[src/rtl/crc_32_frame_ctrl.sv]
// Frame controller for a parallel CRC-32 datapath.
// Sequences 48-bit lane beats into an external combinational CRC block,
// tracks the running CRC and word count per frame, and holds the final
// result until the consumer takes it.
module crc_32_frame_ctrl #(
  parameter int unsigned PARALLEL_DEPTH = 4,
  parameter logic [31:0] CRC_INIT       = 32'hFFFFFFFF,
  parameter logic [31:0] CRC_XOR_OUT    = 32'hFFFFFFFF
) (
  input  logic                         CLK,
  input  logic                         RST_N,
  input  logic                         IN_VALID,
  output logic                         IN_READY,
  input  logic [PARALLEL_DEPTH*48-1:0] IN_DATA,
  input  logic [PARALLEL_DEPTH-1:0]    IN_KEEP,
  input  logic                         IN_SOF,
  input  logic                         IN_EOF,
  output logic [31:0]                  DP_CRC_IN,
  output logic [PARALLEL_DEPTH-1:0]    DP_VALID,
  output logic [PARALLEL_DEPTH*48-1:0] DP_DATA,
  input  logic [31:0]                  DP_CRC_OUT,
  output logic                         CRC_VALID,
  input  logic                         CRC_READY,
  output logic [31:0]                  CRC_RESULT,
  output logic [15:0]                  LEN_WORDS,
  output logic                         ERR
);

  typedef enum logic [1:0] {IDLE, ACCUM, HOLD} state_t;

  state_t      state, state_next;
  logic [31:0] crc_q;
  logic [15:0] len_q;

  logic        accept;
  logic        beat_ok;
  logic        keep_bad;
  logic        err_next;
  logic [31:0] beat_crc;
  logic [15:0] keep_cnt;
  logic [15:0] len_base;
  logic [16:0] len_sum;
  logic [15:0] len_new;

  // Handshake, datapath drive, error detection and next-state selection
  always_comb begin
    state_next = state;
    IN_READY   = (state != HOLD);
    accept     = IN_VALID & IN_READY;
    // Headless beats in IDLE are accepted but not part of any frame
    beat_ok    = accept & (IN_SOF | (state == ACCUM));
    DP_DATA    = IN_DATA;
    DP_VALID   = accept ? IN_KEEP : '0;
    DP_CRC_IN  = (accept & IN_SOF) ? CRC_INIT : crc_q;
    keep_bad   = |(IN_KEEP & (IN_KEEP + PARALLEL_DEPTH'(1)));
    err_next   = accept & (((state == IDLE) & ~IN_SOF) |
                           ((state == ACCUM) & IN_SOF) |
                           keep_bad);
    case (state)
      IDLE:    if (beat_ok) state_next = IN_EOF ? HOLD : ACCUM;
      ACCUM:   if (beat_ok && IN_EOF) state_next = HOLD;
      HOLD:    if (CRC_VALID && CRC_READY) state_next = IDLE;
      default: state_next = IDLE;
    endcase
  end

  // Per-beat CRC selection and saturating word count
  always_comb begin
    keep_cnt = '0;
    for (int unsigned i = 0; i < PARALLEL_DEPTH; i++) begin
      keep_cnt = keep_cnt + 16'(IN_KEEP[i]);
    end
    // An empty beat passes the incoming CRC through untouched
    beat_crc = (IN_KEEP == '0) ? DP_CRC_IN : DP_CRC_OUT;
    len_base = IN_SOF ? '0 : len_q;
    len_sum  = {1'b0, len_base} + {1'b0, keep_cnt};
    len_new  = len_sum[16] ? '1 : len_sum[15:0];
  end

  // State register
  always_ff @(posedge CLK) begin
    if (!RST_N) state <= IDLE;
    else        state <= state_next;
  end

  // Running CRC/length, result hold register and error pulse
  always_ff @(posedge CLK) begin
    if (!RST_N) begin
      crc_q      <= CRC_INIT;
      len_q      <= '0;
      CRC_VALID  <= 1'b0;
      CRC_RESULT <= '0;
      LEN_WORDS  <= '0;
      ERR        <= 1'b0;
    end else begin
      ERR <= err_next;
      if (beat_ok && !IN_EOF) begin
        crc_q <= beat_crc;
        len_q <= len_new;
      end
      if (beat_ok && IN_EOF) begin
        CRC_RESULT <= beat_crc ^ CRC_XOR_OUT;
        LEN_WORDS  <= len_new;
        CRC_VALID  <= 1'b1;
      end
      if ((state == HOLD) && CRC_VALID && CRC_READY) begin
        CRC_VALID <= 1'b0;
      end
    end
  end

endmodule

[config.mk]
export PLATFORM = asap7
export DESIGN_NAME = crc_32_frame_ctrl
export DESIGN_NICKNAME = d
export VERILOG_FILES = /design/src/rtl/crc_32_frame_ctrl.sv
export SDC_FILE = /design/constraint.sdc
export NUM_CORES = 1
export LEC_CHECK = 0
export ABC_AREA = 1
export BUFFER_PORTS_ARGS = -buffer_cell BUFx4_ASAP7_75t_R
export CAP_MARGIN = 20
export CORE_MARGIN = 1
export CORE_UTILIZATION = 40
export CORNER = TC
export CTS_CLUSTER_SIZE = 24
export DETAILED_ROUTE_END_ITERATION = 8
export PLACE_DENSITY_LB_ADDON = 0.2
export REMOVE_ABC_BUFFERS = 1
export SYNTH_ARGS = -nofsm -noshare
export SYNTH_HDL_FRONTEND = slang
export SYNTH_SLANG_ARGS = --single-unit
[constraint.sdc]
# times in ps, capacitances in fF
create_clock -name CLK -period 490 [get_ports CLK]
set_clock_uncertainty 15 [all_clocks]
set_input_delay 73.5 -clock CLK [delete_from_list [all_inputs] [get_ports CLK]]
set_output_delay 73.5 -clock CLK [all_outputs]
set_load 1 [all_outputs]
Word level (Yosys, flattened, before mapping)
Index checks and enable logic that the tools add are counted.
- flip-flop bits (word level): 100
- input bits: 234
- output and inout port bits: 279
- word-level logic and storage cells: 52
- add/subtract/negate cells: 5
- equality and inequality tests: 6
- muxes and demuxes: 10
- bitwise logic cells: 13
- reductions and logical operators: 11
- operator list (cell ; number):
    2-to-1 mux 32 bit ; 2
    2-to-1 mux 16 bit ; 2
    inverter 32 bit ; 1
    adder 16 x 4 -> 17 bit ; 1
    2-to-1 mux 2 bit ; 4
    AND 1 bit ; 6
    != test 2 bit, second input constant ; 3
    one-hot mux 2 bit (3 select lines) ; 1
    logical AND 1 bit ; 5
    adder 3 x 1 -> 4 bit ; 1
    adder 4 x 1 -> 4 bit, second input constant ; 1
    AND 4 bit ; 1
    zero test 4 bit ; 1
    2-to-1 mux 4 bit ; 1
    OR reduction 4 bit ; 1
    adder 2 x 1 -> 3 bit ; 1
    OR 1 bit ; 3
    AND reduction 3 bit ; 1
    adder 1 x 1 -> 2 bit ; 1
    equality test 2 x 1 -> 1 bit, second input constant ; 1
    equality test 2 bit, second input constant ; 1
    zero test 2 bit ; 1
    != test 2 x 1 -> 1 bit, second input constant ; 1
    inverter 1 bit ; 2
    other kinds (2) ; 2

Longest topological paths before layout
Gate-level depths: netlist of run 1.
- depth in word-level cells: 6
- gate-level depth with buffers: 14
- depth with buffers taken out: 10

Worst setup path after synthesis of run 1
OpenSTA, ideal clock, no wires.
- kind: input port to flip-flop
- start point: input port IN_SOF
- end point: register LEN_WORDS[0]
- setup time: 20.9 ps
- arrival time: 444.8 ps
- data required time: 454.1 ps
- slack: 9.3 ps
- cell stages on the path: 14
- path buffers: 4
- cells stage by stage: BUFx6f -> BUFx12f -> BUFx2 -> OR2x2 -> FAx1 -> INVx1 -> FAx1 -> NAND3x1 -> NOR2x2 -> NAND2x1 -> NOR2x2 -> BUFx6f -> NOR2x1 -> AOI21x1
- word-level cells in the longest chain between the ends: 3
- elaborated cells on any way between the ends: 6
- classes of those cells: 1 x add/sub; 2 x mux; 2 x bitwise; 1 x reduce/logical
- RTL lines (element ; RTL line ; RTL):
    start: declaration ; 16 ; input logic IN_SOF,
    2-to-1 mux 16 bit / OR 1 bit (equally long branches) ; 75, 51 ;
    adder 16 x 4 -> 17 bit / AND 1 bit (equally long branches) ; 76, 51 ;
    2-to-1 mux 16 bit / logical AND 1 bit (equally long branches) ; 77, 101 ;
    end signal: assignment ; 103 ; LEN_WORDS <= len_new;
    end: declaration ; 25 ; output logic [15:0] LEN_WORDS,
Several ways; a longest one is shown, not always the timed one.
A chain may end at the register's enable or synchronous reset.

Worst setup path in the final report of run 1
- start point: register state[0]
- end point: output port DP_CRC_IN[24]
- word-level cells in the longest chain between the ends: 4
- RTL lines (element ; RTL line ; RTL):
    start: declaration ; 31 ; state_t state, state_next;
    start signal: assignment ; 83 ; else state <= state_next;
    != test 2 bit ; 48 ; IN_READY = (state != HOLD);
    AND 1 bit ; 49 ; accept = IN_VALID & IN_READY;
    AND 1 bit ; 54 ; DP_CRC_IN = (accept & IN_SOF) ? CRC_INIT : crc_q;
    2-to-1 mux 32 bit ; 54 ;
    end: declaration ; 18 ; output logic [31:0] DP_CRC_IN,
Every way passes these cells.

==> run_results.csv, run 1 <==
group,metric,value,unit
logic_synthesis,synth_most_common_cell,"BUFx2",
worst_setup_path,crit_path_max_fanout,17,
sta,period_share,89.2,%
grt,grt_max_degree,66,
finish,fin_cells,910,
logic_synthesis,synth_cells,873,
clock_network,cts_setup_buffers,0,
grt,grt_remaining_overflow,0,
logic_synthesis,synthXorXnorAreaFrac,0.654,%
die,core,240,sq um
clock_network,ctsResizeCount,0,
logic_synthesis,dominantRegCellSynth,"DFFHQNx1",
logic_synthesis,yosysTopAreaCellShare,29.7,%
logic_synthesis,synth_commonest_cells,"BUFx2 (217), AO21x1 (102), DFFHQNx1 (100), NAND2x1 (91), INVx1 (81)",
pwr,powerDensity,7020,nW/um^2
worst_setup_path,reg2reg_to,"LEN_WORDS[5]",
sta,hold-worst-slack,26.2,ps
clock_network,root_buffer,"BUFx4",
logic_synthesis,synthAdderAreaFrac,0.624,%
logic_synthesis,async_flop_share,0,%
route,drt-initial-drc-count,142,
die,fp-row-count,57,
finish,antenna_cells,0,
logic_synthesis,synth_comb_area_leader,"simple AND/OR/NAND/NOR gates",
logic_synthesis,ys_top_cells_by_area,"DFFHQNx1 (30%), BUFx2 (16%), AO21x1 (9.1%)",
worst_setup_path,crit_arrival,349,ps
sta,worst_slack,52.9,ps
hold_path,min_to,"state[1]",
worst_setup_path,cpPeakStageDelay,75,ps
logic_synthesis,synth.distinct_cells,30,
logic_synthesis,synth_compound_area_share,22.8,%
sta,timing.setup.tns,0,ps
logic_synthesis,synth_warnings,1,
place,io_buffer_count,128,
die,die_x,17.7,microns
route,drc,0,
finish,fill_cells,1222,
sta,period_needed,437,ps
finish,nets,1028,
job,maxCapViolCount,0,
logic_synthesis,postSynthAreaPerCell,0.112,sq um
worst_setup_path,path_cells,"NAND2x2 -> NAND2x2 -> NOR2x2 -> INVx4 -> BUFx6f -> NAND2x2 -> BUFx4",
place,routabilityCongestion,0.807,
clock_network,clk_pin_slew,31,ps
route,via_per_inst,7.44,
sta,worst_pin_slew,192,ps
worst_setup_path,criticalPathCategory,"reg2out",
worst_setup_path,r2r-start,"len_q[0]",
worst_setup_path,reg2reg_slack,131,ps
route,drtAntennaViolNets,0,
finish,drive_above_1_share,35.2,%
sta,max_freq,2290,MHz
pwr,max-vdd-ir-drop,2550,uV
place,place_ws,34.8,ps
hold_path,hold_depth,3,
clock_network,htree_levels,3,
route,wl_per_cell,6.66,microns
place,place_hpwl,5470,microns
sta,drv_slew,0,
pwr,power.leakage,93.8,nW
sta,final-setup-viol-count,0,
worst_setup_path,critPathRequiredTime,402,ps
hold_path,hold_class,"in2reg",
worst_setup_path,critPathLaunchType,"flip-flop",
grt,grt_pass1_wl,7170,microns
route,wl,6070,microns
logic_synthesis,yosys.area_share.simple,23.1,%
logic_synthesis,ys_ff_latch,100,
hold_path,min_from,"CRC_READY",
sta,hold_violations,0,
die,start_util,40.8,%
clock_network,cts_tree,"done",
clock_network,clock-sinks,100,
route,vias,6771,
logic_synthesis,synth_area_leader_cell,"DFFHQNx1",
logic_synthesis,netlist_area,98.1,sq um
worst_setup_path,cp-end-kind,"output port",
grt,grt_pass1_vias,6336,
clock_network,numCtsBuffers,9,
worst_setup_path,r2r_cells,10,
route,wl_m2,808,microns
status,outcome,"complete, no violations",
sta,slew-limit-headroom,40.1,%
place,dpl.cell_count,894,
worst_setup_path,crit_path_start,"state[0]",
die,dieArea,312,sq um
clock_network,clk_latency,71,ps
sta,rsz0062_at_grt,"false",
die,ios,513,
route,wl_m4,1480,microns
die,fp.dieH,17.7,microns
finish,area_growth,1.50,%
logic_synthesis,synth.yosys.seq_area_share,29.7,%
clock_network,cts_buffer_depth,2,
pwr,p_total,0.000699,W
worst_setup_path,cpMostUsedCell,"NAND2x2",
route,wl_m3,1050,microns
grt,grtUsageTotal,22.9,%
route,first_pass_iters,4,
clock_network,holdBufCountCts,0,
worst_setup_path,crit_slowest_cell,"DFFHQNx1",
-- per-layer routing --
metal,vias to the layer above,global-route usage [%],share of wire (%)
M6,48,6.81,3.3
M5,114,54.0,39
M3,453,16.4,17
M4,478,29.9,24
M1,2376,-,-
M7,-,4.36,2.3
M2,3302,17.5,13
-- worst max-delay path, delay by kind of cell (launching register included) --
kind	cells	cell delay, ps
buffers and inverters	3	73
DFF	1	75
and+or+nand+nor	4	109
-- state kept, by name (all words and copies together) (netlist names) --
name        flops
len_q          16
CRC_VALID       1
LEN_WORDS      16
crc_q          32
CRC_RESULT     32
ERR             1
state           2
-- metrics by stage --
step | util (%) | instance area (sq um)
final | 41.4 | 99.6
after global routing | 41.4 | 99.6
after CTS | 41.4 | 99.6
after detailed placement | 40.6 | 97.4
after global placement | 40.6 | 97.4
after floorplan | - | 79.3
-- area by class of cell --
type	count	area (sq um)	share of cell area (%)
well taps	114	3.32	3.34
flip-flops and latches	100	29.2	29.3
multi-input cells	451	46.3	46.5
repair buffers	143	14.7	14.8
inverters	86	3.91	3.93
clock buffers	11	1.43	1.44
clock inverters	5	0.714	0.718
-- cells by family after synthesis --
logic type	Yosys count
and+or+nand+nor	223
buffers and inverters	322
DFF	100
xor gates and xnor gates	4
AOI/OAI and AO/OA	221
adders and majority gates	3
-- cells in the final DEF (no fill, tap or decap), drive strengths merged --
master,n
BUF,154
NAND2,124
AO21,102
DFFHQN,100
INV,90
AOI21,74
NOR2,43
OA21,35
AND2,34
NOR3,7
NAND3,7
OAI21,6
XOR2,4
OR3,4
AND3,3
FA,3
OA211,2
OR2,1
OA22,1
AO22,1
CKINVDC,1
-- worst max-delay path by stage --
stage	to	slack [ps]	cells after the start
global placement	LEN_WORDS[5]	38	11
floorplan	CRC_VALID	39	5
detailed placement	len_q[7]	35	11
global route	DP_CRC_IN[15]	40	7
finish	DP_CRC_IN[24]	53	7
CTS	DP_CRC_IN[0]	58	7
-- report_power, final --
group,total [W],internal [W],switching [W]
Sequential,0.000319,0.000291,0.0000276
Clock,0.000156,0.0000620,0.0000936
Combinational,0.000225,0.000110,0.000115
Power figures use the tool's default switching activity.
==> inputs of run 2 (changes only) <==
==> constraint.sdc (replaced) <==
# times in ps, capacitances in fF
create_clock -name CLK -period 490 [get_ports CLK]
set_clock_uncertainty 15 [all_clocks]
set_input_delay 0 -clock CLK [delete_from_list [all_inputs] [get_ports CLK]]
set_output_delay 0 -clock CLK [all_outputs]
set_load 1 [all_outputs]
==> run 2 against run 1 <==
Compared with the run above: clock power is 7% higher; non-clock buffer count is 299 higher; sequential power hardly changed; power is 11% higher; critical path depth is 1 higher; combinational power is 30% higher; final area is 22% higher; fmax is 1.4% lower; clock-buffer cell count stayed put; sequential share of layout area is 5.3 points lower; core utilization is 9.1 points higher; setup slack worse by 6.3 ps; largest cell class unchanged; largest power group unchanged.
==> run_results.csv, run 2 (synthesis gave the netlist of run 1 again) <==
group,metric,value,unit
route,wl,6190,microns
grt,grtUsageTotal,23.2,%
place,placed_cell_area,96.6,sq um
pwr,power.leakage,113,nW
hold_path,hold_class,"in2out",
grt,grt_pass1_vias,7255,
worst_setup_path,cp-end-kind,"flip-flop",
finish,area_growth,23.8,%
finish,fin_cells,1209,
finish,final_area,121,sq um
pwr,max-vdd-ir-drop,2390,uV
worst_setup_path,critPathLaunchType,"flip-flop",
sta,hold_violations,0,
worst_setup_path,crit_path_max_fanout,80,
place,dpl.cell_count,887,
clock_network,numCtsBuffers,9,
die,die_x,17.7,microns
die,fp-row-count,57,
clock_network,cts_tree,"done",
die,fp.dieH,17.7,microns
worst_setup_path,criticalPathCategory,"reg2reg",
clock_network,clk_latency,71,ps
grt,grt_remaining_overflow,0,
sta,slew-limit-headroom,9.51,%
clock_network,cts_buffer_depth,2,
route,wl_per_cell,5.12,microns
route,via_per_inst,7.39,
grt,grt.busiest_layer,"M5",
route,wl_m3,2230,microns
die,dieArea,312,sq um
worst_setup_path,reg2reg_slack,47,ps
grt,grt_max_degree,81,
route,wl_m4,1330,microns
die,start_util,40.8,%
route,drtAntennaViolNets,0,
pwr,powerDensity,6410,nW/um^2
die,ios,513,
grt,m4_usage,30.0,%
sta,period_needed,443,ps
job,maxCapViolCount,0,
die,core,240,sq um
clock_network,root_buffer,"BUFx4",
clock_network,clk_pin_slew,36,ps
sta,final-setup-viol-count,0,
grt,grt_pass1_wl,7450,microns
sta,drv_slew,0,
route,drc,0,
sta,rsz0062_at_grt,"false",
finish,mostFrequentLayoutCell,"BUFx2",
place,io_buffer_count,128,
worst_setup_path,critPathRequiredTime,542,ps
finish,drive_above_1_share,52.9,%
grt,grtUsagem3,26.0,%
pwr,p_total,0.000778,W
clock_network,clock-sinks,100,
finish,final_cell_mix,"BUFx2 (306), BUFx4 (137), AO21x1 (102)",
worst_setup_path,crit_arrival,495,ps
clock_network,htree_levels,3,
place,place_hpwl,5410,microns
sta,timing.setup.tns,0,ps
sta,worst_pin_slew,290,ps
route,first_pass_iters,4,
finish,nets,1327,
grt,grtUsagem2,20.0,%
route,vias,8939,
route,wl_m2,1160,microns
sta,max_freq,2260,MHz
place,routabilityCongestion,0.777,
status,outcome,"complete, no violations",
sta,period_share,90.5,%
route,drt-initial-drc-count,207,
clock_network,cts_setup_buffers,0,
finish,top_regs,"CRC_RESULT x32, crc_q x32",
finish,antenna_cells,0,
## run 2: critical path, stage by stage, from the launching register on
cell and delay (ps):
DFFHQNx1 79, NAND2x2 39, NAND2x2 28, OR3x1 35
BUFx3 34, INVx3 13, BUFx10 32, OA21x2 59
NAND2x1 10
## run 2: metal layers
layer / share of wire [%] / vias up
M7: 0.50 / -
M3: 36 / 960
M2: 19 / 4423
M6: 0.99 / 16
M1: - / 2974
M5: 22 / 46
M4: 22 / 520
## run 2: per-stage QoR
| step | util (%) | setup slack [ps] | hold WS (ps) |
|---|---|---|---|
| after global routing | 50.6 | 50.9 | 1.81 |
| after floorplan | - | 38.6 | -15.0 |
| after detailed placement | 40.2 | 88.6 | -14.5 |
| after CTS | 46.8 | 98.2 | -13.7 |
| final | 50.6 | 46.6 | 1.80 |
| after global placement | 40.2 | 92.6 | -14.5 |
## run 2: path summary, 6_finish.rpt
kind	startpoint	endpoint	cells past startpoint
max reg2reg	state[0]	crc_q[20]	8
min	IN_DATA[138]	DP_DATA[138]	1
max	state[0]	crc_q[20]	8
min reg2reg	CRC_RESULT[22]	CRC_RESULT[22]	2
## run 2: repair_timing
| item | CTS | global route |
|---|---|---|
| gates resized for setup | 0 | 0 |
| endpoints found under the setup margin | 0 | 0 |
| hold endpoints to repair | 276 | 125 |
| hold buffers | 181 | 125 |
## run 2: area by class of cell
type | instances | area (sq um)
Multi-Input combinational cell | 451 | 46.3
Timing Repair Buffer | 442 | 36.2
Sequential cell | 100 | 29.2
Tap cell | 114 | 3.32
Clock buffer | 11 | 1.47
Fill cell | 1310 | 119
Clock inverter | 5 | 1.02
Inverter | 86 | 3.91
## run 2: power by group
| group | internal, W | leakage, nW | switching (W) |
|---|---|---|---|
| logic | 0.000144 | 88.7 | 0.000148 |
| registers | 0.000291 | 22.1 | 0.0000279 |
| clock network | 0.0000654 | 2.69 | 0.000101 |
==> inputs of run 3 (changes only) <==
--- a/config.mk
+++ b/config.mk
@@ -9,8 +9,9 @@
 export BUFFER_PORTS_ARGS = -buffer_cell BUFx4_ASAP7_75t_R
 export CAP_MARGIN = 20
 export CORE_MARGIN = 1
-export CORE_UTILIZATION = 40
+export CORE_UTILIZATION = 41
 export CORNER = TC
+export CTS_BUF_LIST = BUFx4_ASAP7_75t_R BUFx8_ASAP7_75t_R
 export CTS_CLUSTER_SIZE = 24
 export DETAILED_ROUTE_END_ITERATION = 8
 export PLACE_DENSITY_LB_ADDON = 0.2
==> run 3 against run 2 <==
Compared with the run above: hold slack lost 0.12 ps; routed wire length is 0.99% higher; core utilization up 1.4 points; critical path type unchanged; cell count down 0.17%; via count down 0.11%; global-route usage increased by 0.70 points; register-to-register slack improved by 45 ps; clock-buffer cell count down 2; setup slack gained 45 ps.
==> run_results.csv, run 3 (synthesis gave the netlist of run 1 again) <==
group,metric,value,unit
finish,drive_above_1_share,52.9,%
sta,period_needed,398,ps
sta,max_freq,2510,MHz
clock_network,clock-sinks,100,
die,dieArea,305,sq um
hold_path,hold_class,"in2out",
route,first_pass_iters,4,
clock_network,root_buffer,"BUFx4",
place,io_buffer_count,128,
grt,grt_remaining_overflow,0,
route,wl_m3,2190,microns
finish,area_growth,23.2,%
grt,grt_pass1_vias,7326,
worst_setup_path,reg2reg_to,"LEN_WORDS[0]",
sta,rsz0062_at_grt,"false",
finish,final_cell_mix,"BUFx2 (306), BUFx4 (137), AO21x1 (102)",
clock_network,htree_levels,3,
worst_setup_path,crit_arrival,441,ps
route,drtAntennaViolNets,0,
finish,antenna_cells,0,
grt,grt_pass1_wl,7550,microns
sta,slew-limit-headroom,11.3,%
route,drt-initial-drc-count,179,
sta,hold_violations,0,
clock_network,cts_buffer_depth,2,
worst_setup_path,reg2reg_slack,92,ps
clock_network,cts_tree,"done",
worst_setup_path,crit_slowest_cell,"DFFHQNx1",
clock_network,numCtsBuffers,9,
die,fp.dieH,17.5,microns
route,wl_per_cell,5.18,microns
die,ios,513,
finish,top_regs,"CRC_RESULT x32, crc_q x32",
worst_setup_path,crit_path_start,"len_q[0]",
sta,worst_slack,91.6,ps
grt,grtUsageTotal,23.9,%
clock_network,clk_latency,69,ps
worst_setup_path,r2r_cells,11,
route,wl_m2,1180,microns
die,fp-row-count,56,
sta,final-setup-viol-count,0,
hold_path,min_from,"IN_DATA[142]",
pwr,powerDensity,6180,nW/um^2
finish,mostFrequentLayoutCell,"BUFx2",
die,core,233,sq um
worst_setup_path,cp-end-kind,"flip-flop",
worst_setup_path,cpPeakStageDelay,59,ps
die,die_x,17.5,microns
pwr,max-vdd-ir-drop,1590,uV
worst_setup_path,path_cells,"OR2x2 -> FAx1 -> INVx1 -> FAx1 -> NAND3x1 -> NOR2x2 -> NAND2x1 -> NOR2x2 -> NOR2x1 -> BUFx2 -> AOI21x1",
route,via_per_inst,7.40,
place,routabilityCongestion,0.783,
worst_setup_path,crit_path_end,"LEN_WORDS[0]",
sta,period_share,81.3,%
worst_setup_path,criticalPathCategory,"reg2reg",
worst_setup_path,critPathRequiredTime,533,ps
place,place_ws,83.7,ps
route,drc,0,
die,start_util,42.1,%
job,maxCapViolCount,0,
clock_network,clk_pin_slew,33,ps
status,outcome,"complete, no violations",
place,place_hpwl,5490,microns
route,wl_m4,1370,microns
worst_setup_path,r2r-start,"len_q[0]",
pwr,power.leakage,113,nW
worst_setup_path,critPathLaunchType,"flip-flop",
clock_network,ctsResizeCount,0,
sta,worst_pin_slew,284,ps
sta,timing.setup.tns,0,ps
finish,nets,1328,
sta,drv_slew,0,
grt,grt_max_degree,66,
worst_setup_path,crit_path_max_fanout,12,
route,wl,6250,microns
route,vias,8929,
## run 3: worst min path at each step
stage,to,depth (start not counted)
5_1_grt,DP_DATA[9],1
3_5_place_dp,DP_DATA[9],0
2_1_floorplan,DP_DATA[0],0
4_1_cts,DP_DATA[57],0
3_3_place_gp,DP_DATA[9],0
6_report,DP_DATA[142],1
## run 3: cell type report
cell class	count	area (sq um)
clock buffers	9	0.919
clock inverters	6	0.991
fillers	1262	112
inverters	86	3.91
multi-input cells	451	46.3
flip-flops and latches	100	29.2
well taps	112	3.27
repair buffers	443	36.3
## run 3: per-layer routing
layer	share of wire, %	vias to the layer above	GRT usage (%)
M1	-	2975	-
M2	19	4330	20.1
M3	35	1016	26.1
M4	22	564	31.1
M5	24	34	45.8
M6	0.50	10	4.43
M7	0.064	-	2.16
## run 3: where the power goes
group / internal, W / switching [W] / total (W)
sequential: 0.000291 / 0.0000278 / 0.000319
clock: 0.0000408 / 0.0000935 / 0.000134
combinational: 0.000143 / 0.000150 / 0.000293
total: 0.000475 / 0.000271 / 0.000746
## run 3: repair_timing
action	4_1_cts	5_1_grt
hold buffers	181	125
endpoints found under the setup margin	0	0
hold endpoints to repair	262	125
setup buffers	0	0
## run 3: through the flow
step	total power [W]	utilization [%]	instances	instance area (sq um)	hold WS, ps
floorplan	0.000472	-	637	79.3	-15.0
global placement	0.000549	41.5	886	96.7	-14.5
detailed placement	0.000552	41.5	886	96.7	-14.5
CTS	0.000710	48.0	1082	112	-13.7
global route	0.000763	51.9	1207	121	1.99
finish	0.000746	51.9	1207	121	1.67
## run 3: critical path, delay by kind of cell, from the launching register on
kind                       cells  cell delay (ps)
DFF                            1               59
buffers and inverters          2               48
AOI/OAI and AO/OA              1               11
and+or+nand+nor                6              181
adders and majority gates      2               68
